==> config.mk <==
export PLATFORM = ihp-sg13g2
export DESIGN_NAME = ariscv_run_ctrl
export DESIGN_NICKNAME = d
export VERILOG_FILES = /design/src/rtl/ariscv_run_ctrl.sv
export SDC_FILE = /design/constraint.sdc
export NUM_CORES = 1
export LEC_CHECK = 0
export ABC_AREA = 1
export ABC_CLOCK_PERIOD_IN_PS = 1300
export BUFFER_PORTS_ARGS = -buffer_cell sg13g2_buf_2
export CORE_UTILIZATION = 35
export CTS_BUF_LIST = sg13g2_buf_4
export DETAILED_ROUTE_END_ITERATION = 16
export GPL_TIMING_DRIVEN = 0
export PLACE_DENSITY = 0.53
export SYNTH_ARGS = -nofsm -noshare
export SYNTH_HDL_FRONTEND = slang
export SYNTH_SLANG_ARGS = --single-unit
==> constraint.sdc <==
create_clock -name clk -period 1.3 [get_ports clk]
set_input_delay 0.13 -clock clk [delete_from_list [all_inputs] [get_ports clk]]
set_output_delay 0.13 -clock clk [all_outputs]
set_load 0.01 [all_outputs]
==> src/rtl/ariscv_run_ctrl.sv <==
// Run/halt/step controller for the self-timed RISC-V ring.
// Gates PC token injection and tracks issue/retire via aclk pulses.
module ariscv_run_ctrl #(
  parameter int ACLK_NBW    = 6,
  parameter int SYNC_STAGES = 2,
  parameter int CNT_W       = 16,
  parameter int INFL_W      = 4,
  parameter int WDT_LIMIT   = 1024
) (
  input  logic                clk,
  input  logic                rst_async_n,
  input  logic [ACLK_NBW-1:0] i_aclk,
  input  logic                i_cmd_valid,
  output logic                o_cmd_ready,
  input  logic [1:0]          i_cmd_op,
  input  logic [CNT_W-1:0]    i_step_cnt,
  output logic                o_ring_en,
  output logic [2:0]          o_state,
  output logic [CNT_W-1:0]    o_retired,
  output logic                o_halted,
  output logic                o_wdt_err
);

  typedef enum logic [2:0] {
    S_IDLE  = 3'd0,
    S_RUN   = 3'd1,
    S_STEP  = 3'd2,
    S_DRAIN = 3'd3,
    S_ERR   = 3'd4
  } state_t;

  localparam logic [1:0] OP_CLEAR = 2'b00;
  localparam logic [1:0] OP_RUN   = 2'b01;
  localparam logic [1:0] OP_HALT  = 2'b10;
  localparam logic [1:0] OP_STEP  = 2'b11;

  localparam int WDT_W = $clog2(WDT_LIMIT + 1);
  localparam logic [INFL_W-1:0] INFL_MAX = {INFL_W{1'b1}};

  logic [SYNC_STAGES-1:0][ACLK_NBW-1:0] sync_q;
  logic [ACLK_NBW-1:0] prev_q;
  logic [ACLK_NBW-1:0] edge_q;

  state_t            state_q;
  state_t            nxt;
  logic [INFL_W-1:0] infl_q;
  logic [CNT_W-1:0]  step_q;
  logic [CNT_W-1:0]  issue_cnt_q;
  logic [WDT_W-1:0]  wdt_q;

  logic issue;
  logic retire;
  logic any_edge;
  logic accept;
  logic wdt_act;
  logic nxt_act;
  logic wdt_fire;
  logic step_load;
  logic clr_ret;
  logic clr_err;

  // Synchronizer chain plus registered rising-edge detect per bit
  always_ff @(posedge clk or negedge rst_async_n) begin
    if (!rst_async_n) begin
      sync_q <= '0;
      prev_q <= '0;
      edge_q <= '0;
    end else begin
      sync_q <= {sync_q[SYNC_STAGES-2:0], i_aclk};
      prev_q <= sync_q[SYNC_STAGES-1];
      edge_q <= sync_q[SYNC_STAGES-1] & ~prev_q;
    end
  end

  assign issue    = edge_q[0];
  assign retire   = edge_q[ACLK_NBW-1];
  assign any_edge = |edge_q;
  assign accept   = i_cmd_valid & o_cmd_ready;

  assign wdt_act = (state_q == S_RUN) ||
                   (state_q == S_STEP) ||
                   (state_q == S_DRAIN);
  assign nxt_act = (nxt == S_RUN) ||
                   (nxt == S_STEP) ||
                   (nxt == S_DRAIN);
  assign wdt_fire = wdt_act && !any_edge &&
                    (wdt_q == WDT_W'(WDT_LIMIT - 1));

  always_comb begin
    nxt       = state_q;
    step_load = 1'b0;
    clr_ret   = 1'b0;
    clr_err   = 1'b0;
    unique case (state_q)
      S_IDLE: begin
        if (accept) begin
          unique case (1'b1)
            i_cmd_op == OP_RUN: nxt = S_RUN;
            i_cmd_op == OP_STEP: begin
              if (i_step_cnt != '0) begin
                nxt       = S_STEP;
                step_load = 1'b1;
              end
            end
            i_cmd_op == OP_CLEAR: clr_ret = 1'b1;
            i_cmd_op == OP_HALT: ;
          endcase
        end
      end
      S_RUN: begin
        if (accept && i_cmd_op == OP_HALT)
          nxt = S_DRAIN;
      end
      S_STEP: begin
        if (issue_cnt_q == step_q)
          nxt = S_DRAIN;
        else if (accept && i_cmd_op == OP_HALT)
          nxt = S_DRAIN;
      end
      S_DRAIN: begin
        if (infl_q == '0)
          nxt = S_IDLE;
      end
      S_ERR: begin
        if (accept && i_cmd_op == OP_CLEAR) begin
          nxt     = S_IDLE;
          clr_ret = 1'b1;
          clr_err = 1'b1;
        end
      end
      default: nxt = S_IDLE;
    endcase
    // Deadlock overrides any command this cycle
    if (wdt_fire)
      nxt = S_ERR;
  end

  always_ff @(posedge clk or negedge rst_async_n) begin
    if (!rst_async_n) begin
      state_q     <= S_IDLE;
      o_ring_en   <= 1'b0;
      o_halted    <= 1'b1;
      o_cmd_ready <= 1'b1;
      o_wdt_err   <= 1'b0;
    end else begin
      state_q     <= nxt;
      o_ring_en   <= (nxt == S_RUN) || (nxt == S_STEP);
      o_halted    <= (nxt == S_IDLE);
      o_cmd_ready <= (nxt != S_DRAIN);
      o_wdt_err   <= (nxt == S_ERR);
    end
  end

  always_ff @(posedge clk or negedge rst_async_n) begin
    if (!rst_async_n) begin
      infl_q <= '0;
    end else if (clr_err) begin
      infl_q <= '0;
    end else if (issue && !retire) begin
      if (infl_q != INFL_MAX)
        infl_q <= infl_q + 1'b1;
    end else if (retire && !issue) begin
      if (infl_q != '0)
        infl_q <= infl_q - 1'b1;
    end
  end

  always_ff @(posedge clk or negedge rst_async_n) begin
    if (!rst_async_n) begin
      o_retired <= '0;
    end else if (clr_ret) begin
      o_retired <= '0;
    end else if (retire) begin
      o_retired <= o_retired + 1'b1;
    end
  end

  always_ff @(posedge clk or negedge rst_async_n) begin
    if (!rst_async_n) begin
      step_q      <= '0;
      issue_cnt_q <= '0;
    end else if (step_load) begin
      step_q      <= i_step_cnt;
      issue_cnt_q <= '0;
    end else if (issue && state_q == S_STEP) begin
      issue_cnt_q <= issue_cnt_q + 1'b1;
    end
  end

  always_ff @(posedge clk or negedge rst_async_n) begin
    if (!rst_async_n)
      wdt_q <= '0;
    else if (wdt_act && nxt_act && !any_edge)
      wdt_q <= wdt_q + 1'b1;
    else
      wdt_q <= '0;
  end

  assign o_state = state_q;

endmodule

==> results of run 1 <==
-- cells in the final DEF, fill, tap and decap left out, drive strengths merged, types with 13 or more instances in the layout --
master	count
nor3	37
dfrbpq	93
nor2	69
inv	71
nand2	44
dlygate4sd3	19
buf	204
nor2b	15
mux2	13
xnor2	15
-- worst max-delay path: cells and delay by family (launching register included) --
family / cells / cell delay, ns
DFF: 1 / 0.20
and+or+nand+nor: 14 / 1.00
buffers and inverters: 2 / 0.15
-- stage by stage --
| step | utilization (%) | area (um^2) | hold WS, ns | TNS [ns] | std cells |
|---|---|---|---|---|---|
| after detailed placement | 39.0 | 8160 | 0.185 | -15.82 | 488 |
| after global placement | 38.2 | 8000 | 0.185 | -30.80 | 465 |
| after floorplan | - | 7550 | 0.162 | -0.800 | 416 |
| after CTS | 45.7 | 9580 | 0.000224 | -2.11 | 635 |
| after global routing | 47.9 | 10000 | 0.00321 | -5.32 | 647 |
| final | 47.9 | 10000 | 0.0358 | -2.20 | 647 |
-- synthesized netlist by cell type (all sizes together) --
| cell type | number |
|---|---|
| a22oi | 4 |
| nand2 | 44 |
| nor4 | 8 |
| nand4 | 7 |
| xor2 | 9 |
| mux2 | 13 |
| nor2 | 69 |
| inv | 57 |
| nand3 | 11 |
| buf | 6 |
| nor2b | 15 |
| nor3 | 37 |
| o21ai | 11 |
| a21oi | 6 |
| and2 | 3 |
| nand3b | 1 |
| nand2b | 7 |
| xnor2 | 15 |
| dfrbpq | 93 |
-- power by group --
group	switching (W)	total (W)	internal, W
sequential	0.000394	0.00530	0.00490
combinational	0.000911	0.00189	0.000975
clock	0.000655	0.00117	0.000510
-- state kept, by name, summed over array words and instances, names as in the netlist --
name / flops
issue_cnt_q: 16
o_retired: 16
step_q: 16
sync_q: 12
wdt_q: 11
edge_q: 6
prev_q: 6
infl_q: 4
o_state: 2
o_cmd_ready: 1
o_halted: 1
o_ring_en: 1
o_wdt_err: 1
-- cell families (layout without fill, tap and decap cells) --
logic type,after synthesis,count (layout)
AND/OR/NAND/NOR,202,202
flip-flops,93,93
buffers and inverters,63,294
XOR/XNOR,24,24
AO/OA/AOI/OAI,21,21
multiplexers,13,13
-- how the worst max path moves through the flow --
stage	end	slack, ns	cells after the start
6_report	wdt_q[1]	-0.15	16
5_1_grt	issue_cnt_q[14]	-0.28	12
4_1_cts	issue_cnt_q[14]	-0.18	12
3_5_place_dp	wdt_q[0]	-0.55	13
3_3_place_gp	issue_cnt_q[15]	-0.36	9
2_1_floorplan	issue_cnt_q[15]	-0.09	9
-- per-layer routing --
metal   vias to the layer above  wire length, um  global-route usage, %
Metal1                     1863                -                      -
Metal2                     1495             8350                   16.6
Metal3                       43             5690                   8.66
Metal4                        0              261                 0.0683
Metal5                        -                0                      0
-- repair_timing --
action                                  CTS  global route
pin swaps                                25            27
hold buffers                              8            11
endpoints found under the setup margin   56            52
setup buffers                           114            25
hold endpoints to repair                  8            11
resized for setup                        36            51
-- final cells by class --
type / count / area, um^2 / area share (%)
buffer: 5 / 85.3 / 0.850
clock buffer: 17 / 247 / 2.46
clock inverter: 14 / 76.2 / 0.760
inverter: 57 / 336 / 3.35
multi-input combinational: 260 / 2770 / 27.6
sequential: 93 / 4580 / 45.7
timing repair buffer: 201 / 1940 / 19.3
==> results by group, run 1 <==
Setup path
  – Endpoint class of the critical path: register
  – Most frequent CP cell: nand2_2
  – Critical R2R Capture: wdt_q[1]
  – Data arrival, critical path: 1.63 ns
  – Critical path type: register to register
  – Critical path startpoint category: register
  – Flop2flop setup slack: -0.15 ns
  – Crit path cell chain: nand2_2 -> nor2b_2 -> and2_1 -> nand2_2 -> nor2b_2 -> nand2_2 -> nor3_2 -> nand2_2 -> nor2_2 -> nand2_2 -> nand2b_1 -> nand2_2 -> nand2_2 -> buf_8 -> buf_16 -> nor2_2
  – Reg-to-reg startpoint: wdt_q[1]
  – Data required, critical path: 1.48 ns
  – Worst-path maximum fanout: 8
  – Slowest CP cell: dfrbpq_2
  – Worst setup path start: wdt_q[1]
  – Slowest stage delay, CP: 0.20 ns
  – Worst Reg-to-Reg Cells: 16

Synth
  – Synth Register Bits: 93
  – Post-synthesis xor/xnor area fraction: 4.66%
  – Ys Warns: 1
  – Area leader, netlist: dfrbpq_1
  – Mux cell area share after synthesis: 3.15%
  – Largest family of logic cells by synthesized area: simple AND/OR/NAND/NOR gates
  – Largest cells by area after synthesis: dfrbpq_1 (61%), nor2_1 (6.4%), inv_1 (4.1%)
  – Distinct cells, synth: 26
  – Area share of the largest cell type after synthesis: 60.9%
  – Syn_nets: 443
  – Avg Cell Area, Syn: 18.0 um^2
  – Compound-Gate Fraction of Synth Area: 2.64%
  – Post-Synthesis Cells: 416
  – Post-Synthesis Cell Area: 7480 um^2
  – Fraction of the mapped netlist area in simple logic gates: 23.5%
  – Seq/Total Area, Yosys: 60.9%

STA
  – Setup-failing EPs final: 22
  – Rel. slew slack: 88.8%
  – Skew final: 0.00862 ns
  – Unrepaired setup endpoints after global routing: true
  – Max Freq: 0.690 GHz
  – Final Max Slew Viols: 0
  – Actual slew at the worst max-slew pin: 0.282 ns
  – Slack of the critical path: -0.149 ns
  – Fin crit share: 111%
  – Final-report hold violation count: 0
  – Max-fanout violation count: 1
  – Tmin final: 1.45 ns

Global route
  – Largest net degree at the start of global routing: 17
  – Global-route wire length before repair: 22.8 mm
  – Congestion Overflow GR: 0
  – Initial antenna violation count: 0
  – Vias in the first global route: 3577
  – GRT Util Overall: 6.10%

Floorplan
  – Initial Util: 35.7%
  – CORE AREA: 21000 um^2
  – Die H: 181 um
  – Num rows: 38
  – Die Area: 32800 um^2
  – I/O Pins: 50
  – Die W: 181 um
  – N_taps: 0

Place
  – DP HPWL: 9.22 mm
  – Final GP Congestion: 0.482
  – PortBufs: 49
  – Place WS: -0.554 ns

Cells and area
  – Ant diodes: 0
  – Filler cells: 1246
  – Share of cells above drive strength 1: 28.4%
  – Nets: 662
  – Layout area overhead: 34.1%

Pwr
  – Peak supply drop: 12.8 mV
  – Leakage power: 738 nW
  – Power density cells: 832 nW/um^2
  – Power, Total: 0.00835 W

Clocking
  – H-tree Lvls: 4
  – CTS Buf Count: 17
  – Skew-Pair Late Insertion Delay: 0.30 ns
  – Clock Path Buffers: 2
  – TritonCTS clock tree: done
  – CTS Root Buffer Type: buf_4
  – Clock Sink Count: 93
  – Clock-pin slew on the worst setup and hold paths: 0.05 ns

Status
  – Failing checks: max-fanout violations, negative setup slack
  – Outcome: finished, violations left

Worst hold path
  – Hold path start: i_step_cnt[4]
  – Path type of the worst min-delay path: input pin to register
  – Hold depth: 2
  – Hold endpoint: step_q[4]

Drt
  – Post-route ant nets: 0
  – Avg WL per Cell: 22.1 um
  – Post-Route WL: 14.3 mm
  – Via count: 3401
  – DR pass1 iterations: 4
  – Via density: 5.26
  – Remaining DRCs: 0
  – 1st-iter DRT viols: 137

Run
  – Max-cap violations: 0
(Power assumes the default switching activity.)
==> run 2, diff against run 1 <==
--- a/config.mk
+++ b/config.mk
@@ -13,3 +13,3 @@
 export DETAILED_ROUTE_END_ITERATION = 16
-export GPL_TIMING_DRIVEN = 0
+export GPL_TIMING_DRIVEN = 1
 export PLACE_DENSITY = 0.53
==> constraint.sdc (replaced) <==
create_clock -name clk -period 1.3 [get_ports clk]
set_input_delay 0.065 -clock clk [delete_from_list [all_inputs] [get_ports clk]]
set_output_delay 0.065 -clock clk [all_outputs]
set_load 0.01 [all_outputs]
==> run 2 against run 1 <==
Against the previous run:
- the run still ends with max-fanout violations, negative setup slack unresolved
- first-iteration DRC count shrank 20%
- design area is 2.6% lower
- routed wire length is 11% lower
- sequential cell count unchanged
- maximum frequency increased by 4.6%
- core utilization is 1.3 points lower
- total power grew 0.19%
- worst setup slack improved by 0.063 ns
- sequential power fell by 1%
- worst hold slack better by 0.12 ns
- combinational power rose by 6%
- final cell count decreased by 2.8%
- critical path type unchanged
- largest power group unchanged
==> results by group, run 2 (same netlist as run 1, synthesis figures left out) <==
Global route
  – Top Usage Layer GRT: Metal2 (unchanged)
  – Metal2 Usage GRT: 13.8% (was 16.6%)
  – Initial antenna violation count: 0 (unchanged)
  – Metal4 GRT Util: 0.0410% (was 0.0683%)
  – Congestion Overflow GR: 0 (unchanged)
  – Global-route wire length before repair: 20.4 mm (was 22.8 mm)
  – Largest net degree at the start of global routing: 17 (unchanged)
  – Vias in the first global route: 3379 (was 3577)
  – Metal3 Usage GRT: 8.36% (was 8.66%)
  – GRT Util Overall: 5.39% (was 6.10%)

Drt
  – Metal4 WL post-DR: 64 um (was 261 um)
  – Remaining DRCs: 0 (unchanged)
  – 1st-iter DRT viols: 109 (was 137)
  – Via count: 3174 (was 3401)
  – Wl on Metal2: 7.36 mm (was 8.35 mm)
  – Avg WL per Cell: 20.3 um (was 22.1 um)
  – Via density: 5.05 (was 5.26)
  – Post-Route WL: 12.7 mm (was 14.3 mm)
  – Post-route ant nets: 0 (unchanged)
  – Routed wl Metal3: 5.32 mm (was 5.69 mm)
  – DR pass1 iterations: 4 (unchanged)

Setup path
  – Most frequent CP cell: nor3_2 (was nand2_2)
  – Critical path type: register to register (unchanged)
  – Crit path cell chain: nand2_2 -> nor3_2 -> nand3_1 -> nor3_2 -> nand4_1 -> buf_2 -> buf_1 -> nor3_2 -> nand3_1 -> nand2_1 -> nand2_1 -> nor2b_1 (was nand2_2 -> nor2b_2 -> and2_1 -> nand2_2 -> nor2b_2 -> nand2_2 -> nor3_2 -> nand2_2 -> nor2_2 -> nand2_2 -> nand2b_1 -> nand2_2 -> nand2_2 -> buf_8 -> buf_16 -> nor2_2)
  – Worst Reg-to-Reg Cells: 12 (was 16)
  – Slowest CP cell: dfrbpq_2 (unchanged)
  – Flop2flop setup slack: -0.09 ns (was -0.15 ns)
  – Reg-to-reg startpoint: issue_cnt_q[1] (was wdt_q[1])
  – Crit. path cell count: 12 (was 16)
  – Worst path bufs/invs: 2 (unchanged)
  – Slowest stage delay, CP: 0.21 ns (was 0.20 ns)
  – Worst-path maximum fanout: 4 (was 8)
  – Critical R2R Capture: issue_cnt_q[15] (was wdt_q[1])
  – Data required, critical path: 1.47 ns (was 1.48 ns)
  – Endpoint class of the critical path: register (unchanged)
  – Critical path startpoint category: register (unchanged)
  – Worst setup path start: issue_cnt_q[1] (was wdt_q[1])
  – Data arrival, critical path: 1.56 ns (was 1.63 ns)
  – CP endpoint: issue_cnt_q[15] (was wdt_q[1])
  – Worst path top cell family by delay: simple AND/OR/NAND/NOR gates (unchanged)

Clocking
  – CTS Root Buffer Type: buf_4 (unchanged)
  – Clock Sink Count: 93 (unchanged)
  – TritonCTS clock tree: done (unchanged)
  – Skew-Pair Late Insertion Delay: 0.29 ns (was 0.30 ns)
  – H-tree Lvls: 4 (unchanged)
  – CTS Buf Count: 17 (unchanged)
  – Clock-pin slew on the worst setup and hold paths: 0.05 ns (about the same)
  – Clock Path Buffers: 2 (unchanged)

Pwr
  – Logic pwr share: 23.9% (was 22.6%)
  – Clock Power Share: 13.6% (was 14.0%)
  – Pint: 0.00644 W (was 0.00639 W)
  – Power density cells: 857 nW/um^2 (was 832 nW/um^2)
  – Leakage power: 745 nW (was 738 nW)
  – Switching Fraction: 23.0% (was 23.5%)
  – Peak supply drop: 7.80 mV (was 12.8 mV)
  – Register share of total power: 62.5% (was 63.4%)
  – Switching power: 0.00192 W (was 0.00196 W)

STA
  – Final Max Slew Viols: 0 (unchanged)
  – Max Freq: 0.721 GHz (was 0.690 GHz)
  – Unrepaired setup endpoints after global routing: true (unchanged)
  – Max-fanout violation count: 1 (unchanged)
  – Fin Hold WS: 0.157 ns (was 0.0358 ns)
  – Tmin final: 1.39 ns (was 1.45 ns)
  – Rel. slew slack: 91.0% (was 88.8%)
  – Final-report hold violation count: 0 (unchanged)
  – Slack of the critical path: -0.0861 ns (was -0.149 ns)
  – Actual slew at the worst max-slew pin: 0.226 ns (was 0.282 ns)
  – Setup TNS: -0.704 ns (was -2.20 ns)
  – Skew final: 0.00918 ns (was 0.00862 ns)
  – Fin crit share: 107% (was 111%)
  – Setup-failing EPs final: 19 (was 22)

Floorplan
  – Initial Util: 35.7% (unchanged)
  – CORE AREA: 21000 um^2 (unchanged)
  – Die Area: 32800 um^2 (unchanged)
  – Die H: 181 um (unchanged)
  – N_taps: 0 (unchanged)
  – Die W: 181 um (unchanged)
  – I/O Pins: 50 (unchanged)
  – Num rows: 38 (unchanged)

Cells and area
  – Top flop regs: issue_cnt_q: 16 flops, o_retired: 16 flops, step_q: 16 flops (unchanged)
  – Ant diodes: 0 (unchanged)
  – Layout area overhead: 30.5% (was 34.1%)
  – Final design utilization: 46.6% (was 47.9%)
  – Commonest non-fill, non-tap cell in the layout: buf_1 (unchanged)
  – Share of cells above drive strength 1: 26.9% (was 28.4%)
  – Most frequent cells in the layout: buf_1 (97), dfrbpq_1 (84), inv_1 (66) (was buf_1 (115), dfrbpq_1 (80), inv_1 (59), buf_2 (59), nor2_1 (41))
  – Nets: 643 (was 662)

Place
  – PortBufs: 49 (unchanged)
  – Place WS: -0.0820 ns (was -0.554 ns)
  – DP HPWL: 9.65 mm (was 9.22 mm)
  – Final GP Congestion: 0.479 (was 0.482)

Status
  – Failing checks: max-fanout violations, negative setup slack (unchanged)
  – Outcome: finished, violations left (unchanged)

Worst hold path
  – Path type of the worst min-delay path: input pin to register (unchanged)

Run
  – Max-cap violations: 0 (unchanged)
run 2: layout make-up:
| class | instances | area (um^2) |
|---|---|---|
| sequential | 93 | 4570 |
| clock inverter | 15 | 81.6 |
| timing repair buffer | 187 | 1780 |
| inverter | 57 | 321 |
| multi-input combinational | 260 | 2770 |
| fill | 1274 | 11200 |
| clock buffer | 17 | 247 |
run 2: worst min-delay path by stage:
stage,start,to,slack [ns],cells after the start
2_1_floorplan,i_aclk[0],sync_q[0],0.1,0
3_3_place_gp,i_aclk[5],sync_q[5],0.16,1
3_5_place_dp,i_aclk[4],sync_q[4],0.16,1
4_1_cts,rst_async_n,step_q[12],0.001,1
5_1_grt,i_cmd_op[0],o_wdt_err,0.14,5
6_report,i_cmd_op[1],o_cmd_ready,0.16,5
run 2: stage by stage:
stage	std cells	total power [W]	instance area, um^2
after floorplan	416	0.00629	7550
after global placement	553	0.00706	8690
after detailed placement	553	0.00709	8690
after CTS	617	0.00833	9510
after global routing	629	0.00880	9770
final	629	0.00837	9770
run 2: worst register-to-register path, stage by stage (launching register included):
cell and delay [ns]:
dfrbpq_2 0.21, nand2_2 0.06, nor3_2 0.10, nand3_1 0.14
nor3_2 0.13, nand4_1 0.10, buf_2 0.12, buf_1 0.08
nor3_2 0.08, nand3_1 0.10, nand2_1 0.06, nand2_1 0.05
nor2b_1 0.05
run 2: power groups by stage:
stage / Sequential (W) / Clock [W] / Combinational (W)
detailed placement: 0.00527 / 0 / 0.00181
global placement: 0.00527 / 0 / 0.00179
floorplan: 0.00527 / 0 / 0.00102
finish: 0.00523 / 0.00114 / 0.00200
global route: 0.00529 / 0.00129 / 0.00221
CTS: 0.00523 / 0.00120 / 0.00190
run 2: timing repair:
item / 4_1_cts / 5_1_grt
pin swaps: 11 / 18
gates resized for setup: 13 / 36
hold endpoints to repair: 22 / 1
cloned: 0 / 0
endpoints found under the setup margin: 48 / 53
hold buffers: 22 / 1
setup buffers: 10 / 11
run 2: routing by layer:
metal / share of wire [%] / vias to the layer above
Metal5: 0 / -
Metal1: - / 1824
Metal2: 58 / 1333
Metal4: 0.50 / 0
Metal3: 42 / 17
